--- src/rtl/btb_predictor.sv ---
// ---------------------------------------------------------------------------
// btb_predictor
//   Direct-mapped branch target buffer with 2-bit saturating direction
//   counters. Lookup is combinational on the fetch PC. Training comes from
//   resolved control transfers in EX and is registered on the clock edge.
//   Entries are indexed on halfword granularity so that compressed
//   instructions at pc[1]=1 get their own entries.
//
//   Optional feature: define BTB_STATS_EN to add the update and mispredict
//   statistics counters (stat_updates, stat_mispredicts).
//
// Ports
//   clk              clock
//   rstn             synchronous active-low reset (clears valid bits only)
//   pc               fetch PC to look up
//   predict          predicted taken for pc (combinational)
//   predict_pc       predicted target, 0 when predict=0 (combinational)
//   upd_valid        EX resolved a control-transfer instruction this cycle
//   upd_pc           PC of the resolved instruction
//   upd_taken        actual direction
//   upd_target       actual target (used when upd_taken=1)
//   upd_mispredict   EX detected a misprediction (statistics only)
//   stat_updates     accepted update count        (BTB_STATS_EN only)
//   stat_mispredicts mispredicted update count    (BTB_STATS_EN only)
// ---------------------------------------------------------------------------
module btb_predictor #(
  parameter int          IDX_W    = 4,
  parameter logic [1:0]  CNT_INIT = 2'b10
) (
  input  logic        clk,
  input  logic        rstn,
  input  logic [31:0] pc,
  output logic        predict,
  output logic [31:0] predict_pc,
  input  logic        upd_valid,
  input  logic [31:0] upd_pc,
  input  logic        upd_taken,
  input  logic [31:0] upd_target,
  input  logic        upd_mispredict
`ifdef BTB_STATS_EN
  ,
  output logic [31:0] stat_updates,
  output logic [31:0] stat_mispredicts
`endif
);

  localparam int ENTRIES = 1 << IDX_W;
  localparam int TAG_W   = 31 - IDX_W;

  function automatic logic [1:0] sat_inc(input logic [1:0] c);
    return (c == 2'b11) ? c : c + 2'd1;
  endfunction

  function automatic logic [1:0] sat_dec(input logic [1:0] c);
    return (c == 2'b00) ? c : c - 2'd1;
  endfunction

  // Only the valid bits are reset; tag/target/counter storage is don't-care
  // until an entry is allocated.
  logic [ENTRIES-1:0] valid_q, valid_d;
  logic [TAG_W-1:0]   tag_q [ENTRIES];
  logic [31:0]        tgt_q [ENTRIES];
  logic [1:0]         cnt_q [ENTRIES];

  // Lookup: pc[0] never participates; the tag covers pc[31:IDX_W+1].
  logic [IDX_W-1:0] l_idx;
  logic [TAG_W-1:0] l_tag;
  logic             l_hit;

  assign l_idx      = pc[IDX_W:1];
  assign l_tag      = pc[31:IDX_W+1];
  assign l_hit      = valid_q[l_idx] && (tag_q[l_idx] == l_tag);
  assign predict    = l_hit && cnt_q[l_idx][1];
  assign predict_pc = predict ? tgt_q[l_idx] : 32'h0;

  // Update side
  logic [IDX_W-1:0] u_idx;
  logic [TAG_W-1:0] u_tag;
  logic             u_hit;
  logic             alloc;
  logic             train;
  logic [1:0]       cnt_upd_d;

  assign u_idx = upd_pc[IDX_W:1];
  assign u_tag = upd_pc[31:IDX_W+1];
  assign u_hit = valid_q[u_idx] && (u_tag == tag_q[u_idx]);
  // A not-taken miss leaves the table untouched: no point caching a branch
  // that would only ever predict fall-through.
  assign alloc = upd_valid && !u_hit && upd_taken;
  assign train = upd_valid && u_hit;

  always_comb begin
    cnt_upd_d = cnt_q[u_idx];
    if (train) begin
      cnt_upd_d = upd_taken ? sat_inc(cnt_q[u_idx]) : sat_dec(cnt_q[u_idx]);
    end
  end

  always_comb begin
    valid_d = valid_q;
    if (alloc) begin
      valid_d[u_idx] = 1'b1;
    end
  end

  always_ff @(posedge clk) begin
    if (!rstn) begin
      valid_q <= '0;
    end else begin
      valid_q <= valid_d;
    end
  end

  // Storage writes are suppressed during reset so a concurrent update leaves
  // no trace. Lookup in the same cycle sees the old contents (no bypass).
  always_ff @(posedge clk) begin
    if (rstn) begin
      if (alloc) begin
        tag_q[u_idx] <= u_tag;
        tgt_q[u_idx] <= upd_target;
        cnt_q[u_idx] <= CNT_INIT;
      end else if (train) begin
        cnt_q[u_idx] <= cnt_upd_d;
        if (upd_taken) begin
          tgt_q[u_idx] <= upd_target;
        end
      end
    end
  end

`ifdef BTB_STATS_EN
  logic [31:0] stat_upd_q;
  logic [31:0] stat_mis_q;

  always_ff @(posedge clk) begin
    if (!rstn) begin
      stat_upd_q <= '0;
      stat_mis_q <= '0;
    end else begin
      if (upd_valid) begin
        stat_upd_q <= stat_upd_q + 32'd1;
      end
      if (upd_valid && upd_mispredict) begin
        stat_mis_q <= stat_mis_q + 32'd1;
      end
    end
  end

  assign stat_updates     = stat_upd_q;
  assign stat_mispredicts = stat_mis_q;

  logic [1:0] unused_bits;
  assign unused_bits = {pc[0], upd_pc[0]};
`else
  logic [2:0] unused_bits;
  assign unused_bits = {pc[0], upd_pc[0], upd_mispredict};
`endif

endmodule
--- config.mk ---
export PLATFORM = ihp-sg13g2
export DESIGN_NAME = btb_predictor
export DESIGN_NICKNAME = d
export VERILOG_FILES = /design/src/rtl/btb_predictor.sv
export SDC_FILE = /design/constraint.sdc
export NUM_CORES = 1
export LEC_CHECK = 0
export BUFFER_PORTS_ARGS = -buffer_cell sg13g2_buf_2
export CAP_MARGIN = 20
export CORE_AREA = 18 18 452 455
export CTS_CLUSTER_DIAMETER = 120
export DETAILED_ROUTE_END_ITERATION = 16
export DIE_AREA = 0 0 470 473
export PLACE_DENSITY = 0.77
export SLEW_MARGIN = 20
export SYNTH_ARGS = -nofsm -noshare
export SYNTH_HDL_FRONTEND = slang
export SYNTH_SLANG_ARGS = --single-unit
--- constraint.sdc ---
create_clock -name clk -period 2.9 [get_ports clk]
set_input_delay 0.58 -clock clk [delete_from_list [all_inputs] [get_ports clk]]
set_output_delay 0.58 -clock clk [all_outputs]
set_load 0.01 [all_outputs]
# Word-level counts from Yosys, hierarchy flattened
# Memory sizes are Yosys's and may differ from the RTL's.
# Index checks and enable logic that the tools add are counted.
dict set report totals {
  regBits 16
  mem_bits_rw 976
  input_bits 101
  mem_count 3
}
dict set report classes {
  add_sub_neg 2
  magnitude_cmp 3
  eq_ne 3
  mux 25
  bitwise_logic 3
  n_reduce_logical 9
}
# name depth word_bits rd rd_clocked_by_memory_dff write_ports line
set mem_list {}
lappend mem_list {tgt_q 16 32 1 0 1 62} ;# logic [31:0] tgt_q [ENTRIES];
lappend mem_list {tag_q 16 27 2 0 1 61} ;# logic [TAG_W-1:0] tag_q [ENTRIES];
lappend mem_list {cnt_q 16 2 2 0 1 63} ;# logic [1:0] cnt_q [ENTRIES];
# operator count
set ops {}
lappend ops {{2-to-1 mux 32 bit} 2}
lappend ops {{== test 27 bit} 2}
lappend ops {{OR 16 bit} 1}
lappend ops {{2-to-1 mux 1 bit} 15}
lappend ops {{< comparator 4 x 5 -> 1 bit, second input constant} 2}
lappend ops {{2-to-1 mux 2 bit} 5}
lappend ops {{binary-select mux 1 bit (select 4 bit)} 2}
lappend ops {{logical AND 1 bit} 7}
lappend ops {{demux 1 bit (select 4 bit)} 1}
lappend ops {{greater-or-equal comparator 4 x 1 -> 1 bit, second input constant} 1}
lappend ops {{adder 2 x 1 -> 2 bit, second input constant} 1}
lappend ops {{== test 2 bit, second input constant} 1}
lappend ops {{zero test 2 bit} 1}
lappend ops {{OR 1 bit} 2}
lappend ops {{subtractor 2 x 1 -> 2 bit, second input constant} 1}
lappend ops {{zero test 1 bit} 1}

# Longest topological paths before layout
# Gate-level depths: netlist of run 1.
dict set report logic_depth {
  word_depth 10
  mapped_depth 17
  mapped_depth_nobuf 9
}

# Least setup slack after synthesis of run 1
# Ideal clock, no wire load.
dict set report synth_path {
  kind {in2out}
  startpoint {input port pc[3]}
  endpoint {output port predict_pc[10]}
  arrival_time_ns 2.254
  t_required_ns 2.320
  slack_ns 0.066
  stages 12
  n_path_buf 6
  path_cell_list {buf_2 > buf_8 > buf_2 > buf_2 > mux4_1 > mux4_1 > xor2_1 > nor4_1 > nand4_1 > buf_2 > buf_2 > nor2b_1}
}
dict set report synth_between {
  elab_chain_len 5
  elab_cells_between_ends 9
  cone_classes {eq/ne: 1; mux: 3; reduce/logical: 2; memory: 3}
}
# item line
set synth_lines {}
lappend synth_lines {{start, declared} 32} ;# input logic [31:0] pc,
lappend synth_lines {{memory (16 x 27 bit) / binary-select mux 1 bit (select 4 bit) (equally long branches)} --}
lappend synth_lines {{== test 27 bit / 2-to-1 mux 1 bit (equally long branches)} 72} ;# assign l_hit = valid_q[l_idx] && (tag_q[l_idx] == l_tag);
lappend synth_lines {{logical AND 1 bit} 72}
lappend synth_lines {{logical AND 1 bit} 73} ;# assign predict = l_hit && cnt_q[l_idx][1];
lappend synth_lines {{2-to-1 mux 32 bit (*)} 74} ;# assign predict_pc = predict ? tgt_q[l_idx] : 32'h0;
lappend synth_lines {{end, declared} 34} ;# output logic [31:0] predict_pc,
# Mark *: on every way between the ends. The rest lies on a longest branch, timed or not. The select of a mux whose other input is x is not followed.

# Final worst setup path of run 1
dict set report layout_path {
  startpoint {input port pc[1]}
  endpoint {output port predict_pc[13]}
}
# Same word-level chain as after synthesis.

==> results of run 1 <==
## synth_stat cells
cell,n,area share
xnor2_1,40,0.0062
a22oi_1,37,0.0043
or2_1,5,0.00049
or4_1,2,0.00031
nand2b_2,12,0.0019
buf_2,85,0.0082
mux4_1,392,0.16
buf_8,29,0.0073
and4_1,2,0.00031
nor4_1,26,0.0030
xor2_1,22,0.0034
nor3_1,15,0.0015
nand3_1,23,0.0022
nand4_1,14,0.0016
nand2_1,72,0.0056
a21oi_1,19,0.0018
buf_1,188,0.015
nor4_2,2,0.00047
or2_2,1,0.00012
and3_1,1,0.00014
or3_1,3,0.00041
nand2b_1,22,0.0021
a221oi_1,12,0.0019
mux2_1,1044,0.20
buf_4,31,0.0048
nor2b_1,42,0.0041
and2_1,11,0.0011
o21ai_1,49,0.0048
tiehi,1,0.000078
nor2_1,46,0.0036
buf_16,52,0.025
nor2_2,1,0.00012
nand3b_1,6,0.00082
inv_2,1,0.000078
inv_1,43,0.0025
a21o_1,19,0.0026
dfrbpq_1,992,0.52
## sequential cells by signal, summed over array words and instances, names as in the netlist
name and cells:
cnt_q 32, valid_q 16, tgt_q 512, tag_q 432
## power breakdown
group	switching, mW	total (mW)	internal (mW)
clock	4.37	13.3	8.88
combinational	1.37	3.64	2.27
sequential	0.769	21.6	20.8
## stage by stage
| step | total power [mW] | cell area [sq um] | cells | setup WS [ns] | TNS (ns) |
|---|---|---|---|---|---|
| floorplan | 24.2 | 101000 | 4353 | 0.0664 | 0 |
| global placement | 25.1 | 104000 | 4741 | -1.02 | -80.60 |
| detailed placement | 25.2 | 104000 | 4741 | -1.00 | -82.14 |
| CTS | 38.4 | 113000 | 4921 | -0.502 | -15.90 |
| global route | 39.3 | 113000 | 4922 | -0.642 | -20.23 |
| finish | 38.5 | 113000 | 4922 | -0.449 | -13.85 |
## path summary, 6_finish.rpt
path / to / slack [ns] / depth (start not counted)
hold reg to reg: valid_q[3] / 0.30 / 2
setup reg to reg: tag_q[5][23] / 0.49 / 11
setup / recovery: predict_pc[13] / -0.45 / 15
hold / removal: valid_q[3] / 0.30 / 2
## per-layer routing
layer / up-vias / track usage / share of wire
Metal5: - / 0 / 0.00086
Metal4: 12 / 0.00286 / 0.024
Metal3: 586 / 0.179 / 0.45
Metal2: 14900 / 0.260 / 0.52
Metal1: 15900 / - / -
## critical path, stage by stage
cell and delay, ns:
buf_8 0.06, buf_16 0.07, buf_2 0.18, buf_2 0.21
mux4_1 0.26, mux4_1 0.19, xor2_1 0.13, nor4_2 0.32
buf_2 0.16, nand4_1 0.13, buf_8 0.14, buf_16 0.09
buf_16 0.08, nor2b_2 0.06, buf_2 0.10
## layout make-up
class / instances / area, sq um / area share
Timing Repair Buffer: 777 / 9660 / 0.0856
Tie cell: 992 / 7200 / 0.0638
Multi-Input combinational cell: 1940 / 39100 / 0.347
Sequential cell: 992 / 48600 / 0.431
Clock buffer: 177 / 8030 / 0.0712
Inverter: 44 / 241 / 0.00214
## kinds of logic after synthesis
kind of cell | count (synthesis)
buffers and inverters | 429
other | 1
muxes | 1436
and+or+nand+nor | 306
AOI/OAI and AO/OA | 136
DFF | 992
xor gates and xnor gates | 62
## repair_timing
action / in CTS / in global routing
setup buffers: 3 / 1
cloned: 0 / 0
setup endpoints to repair: 33 / 33
gates resized for setup: 27 / 24
pin swaps: 6 / 6
==> impl_metrics.toml, run 1 <==
[timing]
finalHoldViolCount = 0
fin_ws_ns = -0.449
rsz0062_at_grt = "yes"
timing.final.crit_share = 1.15
period_needed_ns = 3.35
finClkSkew_ns = 0.0201
drv_fanout = 1
setup_viol = 33
timing.slew.headroom = 0.812
fmaxAchievable_ghz = 0.299
slew_viol_final = 0
hold_ws_ns = 0.305
worstMarginPinSlew_ns = 0.471

[synth]
synth_cell_type_count = 37
synth_comb_area_leader = "multiplexers"
syn_inst = 3362
synthSimpleGateAreaFrac = 0.0298
synth_xor_xnor_area_share = 0.00963
yosysWarnings = 1
avgSynthCellArea_sq_um = 27.8
syn_area_sq_um = 93500
yosysSeqAreaShare = 0.520
ys_seq_elements = 992
synth_mux_area_frac = 0.362
synth_compound_area_frac = 0.0153

[clock_tree]
cts_hold_buf = 0
path_clk_slew_ns = 0.02
cts_made_buffers = 173
h-tree-depth = 5
cts_sinks = 992
clock_tree.buffer_depth = 4
cts_root_buf = "buf_16"
clk_latency_ns = 0.41
cts_tree = "built"

[placed_design]
gp_congestion = 0.509
dp_hpwl_um = 142000
port_buffers = 130

[min_path]
min-delay-start = "valid_q[3]"
min_path_type = "flip-flop to flip-flop"

[finish]
fill_cells = 8594
fin_nets = 5021
n_antenna_cell = 0
finalCoreUtilization = 0.599
syn2layout_area_growth_pct = 20.7
layout-drive-gt1-share = 0.133
final_common_cell = "mux2_1"
layout_common_cells = "mux2_1 (1044), tiehi (992), dfrbpq_1 (989)"

[route]
wl_metal2_um = 98600
wl_metal3_um = 86100
vias_per_cell = 6.39
first_pass_iters = 5
metal4_length_um = 4610
route.detailed.drc = 0
routed-via-count = 31500
avgRoutedWirePerCell_um = 38.5
detail_route.wirelength_um = 189000
drt_iter0_drc = 1600
drtAntennaViolNets = 0

[critical_path]
critPathLaunchType = "input pin"
r2r_start = "tag_q[4][5]"
worstPathArrival_ns = 2.77
crit_type = "input pin to output pin"
startpoint = "pc[1]"
crit_required_ns = 2.32
worstSetupEndpointType = "output pin"
critPathMaxFanout = 8

[grt]
grt_pass1_vias = 34100
grt_pass1_wl_um = 278000
overflow = 0
grtUsageTotal = 0.109
antenna_found_initial = 0
grt_max_degree = 17

[floorplanning]
std_cell_rows = 115
die_y_um = 473
die-area_sq_um = 222000
taps = 0
io-pin-count = 134
die_x_um = 470
start_util = 0.496
core-area_sq_um = 188000

[power]
p_leak_nw = 5660
cellPowerDensity_nw_per_um2 = 341
peakVddDrop_v = 0.00865

[outcome]
status = "complete, but fails checks"
violations = "max-fanout violations, negative setup slack"

[flow_run]
max_cap_viol_count = 0
No activity file was read; power rests on OpenSTA's default activity.
==> run 2: changes to the inputs <==
- PLACE_DENSITY: 0.77 -> 0.67
==> run 2 against run 1 <==
The flow still finishes with violations (max-fanout violations, negative setup slack). Non-clock buffer count grew 37. Critical path depth rose by 2. Fmax shrank 2.9%. Power about the same. Sequential power barely moved. Clock skew down 0.010 ns. Highest routed layer is now Metal4. Clock power hardly changed. Sequential share of layout area decreased by 0.30 points. Register-to-register slack got worse by 0.03 ns. Cell count up 0.75%. Flip-flop and latch count is the same.
==> impl_metrics.toml, run 2 (synthesized netlist as in run 1, its figures left out) <==
[clock_tree]
cts_tree = "built"
clock_tree.buffer_depth = 4
h-tree-depth = 5
clk_latency_ns = 0.41
cts_root_buf = "buf_16"
cts_sinks = 992
cts_made_buffers = 173
cts_hold_buf = 0
path_clk_slew_ns = 0.02

[critical_path]
crit_buf_inv = 8
cp_top_family = "buffers and inverters"
crit_required_ns = 2.32
cpPeakStageDelay_ns = 0.27
critPathLaunchType = "input pin"
critPathMaxFanout = 8
worstPathArrival_ns = 2.87
crit_top_cell = "buf_8"
worstSetupEndpointType = "output pin"
r2r_slack_ns = 0.46
crit_type = "input pin to output pin"
cpMaxStageDelayCell = "o21ai_1"
cp_cell_sequence = "buf_16, buf_1, buf_8, buf_8, mux4_1, nor2b_1, a21oi_1, o21ai_1, xnor2_1, nand4_1, buf_4, nor3_2, nand4_1, buf_8, buf_16, nor2b_2, buf_2"

[timing]
fin_ws_ns = -0.548
finalHoldViolCount = 0
finalSetupTns_ns = -17.55
timing.slew.headroom = 0.802
timing.final.crit_share = 1.19
setup_viol = 33
slew_viol_final = 0
finClkSkew_ns = 0.0101
hold_ws_ns = 0.304
worstMarginPinSlew_ns = 0.497
rsz0062_at_grt = "yes"
fmaxAchievable_ghz = 0.290
period_needed_ns = 3.45
drv_fanout = 1

[floorplanning]
std_cell_rows = 115
core-area_sq_um = 188000
die_x_um = 470
taps = 0
start_util = 0.496
die-area_sq_um = 222000
io-pin-count = 134
die_y_um = 473

[route]
avgRoutedWirePerCell_um = 38.3
drt_iter0_drc = 1435
routed-via-count = 31000
first_pass_iters = 5
detail_route.wirelength_um = 190000
route.detailed.drc = 0
drtAntennaViolNets = 0
vias_per_cell = 6.25

[finish]
layout_common_cells = "mux2_1 (1044), dfrbpq_1 (992), tiehi (992)"
top_register = "tgt_q"
fin_nets = 5058
design_area_sq_um = 114000
reg_top3 = "tgt_q x512, tag_q x432, cnt_q x32"
largest_reg_flops = 512
final_cells = 4959
final_common_cell = "mux2_1"
layout-drive-gt1-share = 0.136
syn2layout_area_growth_pct = 21.6
n_antenna_cell = 0

[placed_design]
dp_hpwl_um = 143000
placed_cell_area_sq_um = 105000
place_inst = 4777
port_buffers = 130
gp_congestion = 0.497

[outcome]
violations = "max-fanout violations, negative setup slack"
status = "complete, but fails checks"

[grt]
overflow = 0
antenna_found_initial = 0
grt_pass1_wl_um = 277000
grt_max_degree = 17
grt_pass1_vias = 34100
grtUsageTotal = 0.109

[flow_run]
max_cap_viol_count = 0

[power]
peakVddDrop_v = 0.00655
p_seq_frac = 0.560
pwr-share-clk = 0.345
cellPowerDensity_nw_per_um2 = 338
p_leak_nw = 5610
power_mw = 38.5
p_switching_mw = 6.49
switching_share = 0.169
power_frac_comb = 0.095
internal-power_mw = 32.0

[min_path]
min_path_type = "flip-flop to flip-flop"
-- run 2: path summary, 6_finish.rpt --
check / from / depth (start not counted) / endpoint
max: pc[3] / 17 / predict_pc[17]
min: valid_q[5] / 2 / valid_q[5]
max reg2reg: tag_q[6][5] / 15 / tag_q[14][22]
min reg2reg: valid_q[5] / 2 / valid_q[5]
-- run 2: per-stage QoR --
stage | utilization | setup WS (ns)
6_report | 0.603 | -0.548
5_1_grt | 0.603 | -0.787
4_1_cts | 0.602 | -0.654
3_5_place_dp | 0.558 | -1.14
3_3_place_gp | 0.558 | -1.15
2_1_floorplan | - | 0.0664
-- run 2: layout make-up --
class | count | area (sq um)
fillers | 8672 | 74800
flip-flops and latches | 992 | 48600
multi-input cells | 1940 | 39100
repair buffers | 814 | 10500
clock buffers | 177 | 8030
tie cells | 992 | 7200
inverters | 44 | 247
-- run 2: timing repair --
action | 4_1_cts | 5_1_grt
cloned | 0 | 0
gates resized for setup | 24 | 40
setup buffers | 3 | 2
endpoints found under the setup margin | 33 | 423
endpoints found under the hold margin | 0 | 0
pin swaps | 5 | 5
-- run 2: metal layers --
layer / part of all wire / wire length (um) / global-route usage
Metal5: 0 / 0 / 0
Metal4: 0.016 / 3060 / 0.00160
Metal2: 0.53 / 101000 / 0.263
Metal3: 0.45 / 86100 / 0.181
-- run 2: tightest hold or removal path: stages (launching register included) --
cell and delay [ns]:
dfrbpq_1 0.18, nand2_1 0.04, nand2_1 0.04
-- run 2: power groups by stage --
stage / Combinational (mW) / Sequential [mW] / Clock, mW
floorplan: 2.81 / 21.4 / 0
CTS: 3.61 / 21.5 / 13.3
detailed placement: 3.56 / 21.7 / 0
global placement: 3.52 / 21.6 / 0
finish: 3.65 / 21.5 / 13.3
global route: 3.92 / 21.7 / 13.8
==> run 3: changes to the inputs <==
- GPL_TIMING_DRIVEN: not set -> 0
==> run 3 against run 2 <==
The flow still finishes with violations (max-fanout violations, negative setup slack). Combinational power is 8.2% higher. Critical path type unchanged. Sequential share of layout area is 1.1 points lower. Sequential power barely moved. Highest routed layer is now Metal5. Critical endpoint is now predict_pc[15]. Utilization is 1.5 points higher. Largest power group unchanged. Cell count rose by 0.93%. Setup slack worse by 0.78 ns. Routed wire length is 26% higher. Register-to-register slack worse by 0.24 ns.
==> impl_metrics.toml, run 3 (synthesized netlist as in run 1, its figures left out) <==
[finish]
largest_reg_flops = 512
fill_cells = 8544
fin_nets = 5104
layout_common_cells = "mux2_1 (1042), dfrbpq_1 (992), tiehi (992)"
final_common_cell = "mux2_1"
layout-drive-gt1-share = 0.137
n_antenna_cell = 0
reg_top3 = "tgt_q x512, tag_q x432, cnt_q x32"
syn2layout_area_growth_pct = 24.7
design_area_sq_um = 117000
final_cells = 5005
top_register = "tgt_q"

[placed_design]
gp_congestion = 0.491
pre_cts_ws_ns = -4.03
dp_hpwl_um = 183000
port_buffers = 66
placed_cell_area_sq_um = 103000
place_inst = 4725

[critical_path]
worstSetupEndpointType = "output pin"
r2r_cells = 16
crit_required_ns = 2.32
cp_top_family = "buffers and inverters"
crit_buf_inv = 8
worstPathArrival_ns = 3.65
cpPeakStageDelay_ns = 0.44
cpMaxStageDelayCell = "buf_1"
crit_cells = 15
cp_cell_sequence = "buf_8, buf_4, buf_2, buf_1, mux4_1, mux4_1, xnor2_1, nand4_1, nor3_2, nand4_1, buf_4, buf_8, buf_16, nor2b_2, buf_2"
critPathLaunchType = "input pin"
crit_type = "input pin to output pin"
critPathMaxFanout = 8

[floorplanning]
die_y_um = 473
start_util = 0.496
taps = 0
core-area_sq_um = 188000
io-pin-count = 134
std_cell_rows = 115
die_x_um = 470
die-area_sq_um = 222000

[timing]
finalHoldViolCount = 0
period_needed_ns = 4.23
timing.slew.headroom = 0.733
fmaxAchievable_ghz = 0.236
drv_fanout = 1
fin_ws_ns = -1.33
worstMarginPinSlew_ns = 0.669
finClkSkew_ns = 0.0115
slew_viol_final = 0
hold_ws_ns = 0.305
rsz0062_at_grt = "yes"
setup_viol = 124
timing.final.crit_share = 1.46

[grt]
grtUsageTotal = 0.137
antenna_found_initial = 0
grt_pass1_vias = 34700
grt_pass1_wl_um = 326000
grt_max_degree = 17
overflow = 0

[clock_tree]
clock_tree.buffer_depth = 4
path_clk_slew_ns = 0.03
h-tree-depth = 5
cts_tree = "built"
cts_root_buf = "buf_16"
clk_latency_ns = 0.41
cts_sinks = 992
cts_made_buffers = 173

[power]
peakVddDrop_v = 0.00924
cellPowerDensity_nw_per_um2 = 333
power_mw = 38.8
p_leak_nw = 5490

[route]
detail_route.wirelength_um = 239000
route.detailed.drc = 0
drt_iter0_drc = 2463
avgRoutedWirePerCell_um = 47.8
routed-via-count = 33600
first_pass_iters = 8
vias_per_cell = 6.72
drtAntennaViolNets = 0

[min_path]
min_path_type = "flip-flop to flip-flop"
hold_depth = 2

[outcome]
violations = "max-fanout violations, negative setup slack"
status = "complete, but fails checks"

[flow_run]
max_cap_viol_count = 0
[run 3: cell count changes in the layout (fill, tap and decap cells not counted), moves of 4 or more]
| cell | previous run | this run |
|---|---|---|
| nor4_2 | 3 | 15 |
| nor4_1 | 25 | 13 |
| nor2b_2 | 22 | 26 |
| nor2b_1 | 20 | 16 |
| buf_16 | 237 | 308 |
| buf_1 | 360 | 421 |
| buf_2 | 258 | 189 |
| buf_8 | 89 | 78 |
| buf_4 | 47 | 41 |
[run 3: worst reg2reg max path, delay by kind of cell, from the launching register on]
kind                   cells  stage delay [ns]
buffers and inverters      7             0.70
AO/OA/AOI/OAI              2             0.50
multiplexers               2             0.38
flip-flops                 1             0.22
AND/OR/NAND/NOR            5             0.75
[run 3: layout make-up]
cell class	instances	area (sq um)	area share
buffer	378	5730	0.0491
clock buffer	177	8030	0.0689
inverter	44	254	0.00218
multi-input combinational	1940	39300	0.337
sequential	992	48600	0.417
tie	992	7200	0.0618
timing repair buffer	482	7420	0.0637
[run 3: path summary, 6_finish.rpt]
| check | slack (ns) | from | to |
|---|---|---|---|
| setup reg to reg | 0.22 | tag_q[9][1] | tag_q[14][17] |
| hold reg to reg | 0.30 | valid_q[11] | valid_q[11] |
| setup / recovery | -1.33 | pc[1] | predict_pc[15] |
| hold / removal | 0.30 | valid_q[11] | valid_q[11] |
[run 3: power by group]
group | total [mW] | switching (mW) | internal [mW]
Sequential | 21.5 | 0.735 | 20.8
Clock | 13.3 | 4.45 | 8.88
Combinational | 3.95 | 1.60 | 2.35
Total | 38.8 | 6.78 | 32.0
[run 3: per-layer routing]
metal	wire (um)	vias to the layer above	track usage
Metal2	121000	16400	0.328
Metal5	790	-	0.00108
Metal3	105000	1117	0.216
Metal1	-	16100	-
Metal4	13000	49	0.0129
[run 3: repair_timing]
item | CTS | global route
setup buffers | 93 | 40
hold buffers | 0 | 0
endpoints found under the setup margin | 1025 | 488
resized for setup | 488 | 53
pin swaps | 27 | 31
[run 3: through the flow]
step,utilization,setup TNS [ns]
after global routing,0.618,-45.68
final,0.618,-42.13
after detailed placement,0.549,-2852.29
after floorplan,-,0
after global placement,0.537,-240.06
after CTS,0.616,-52.50
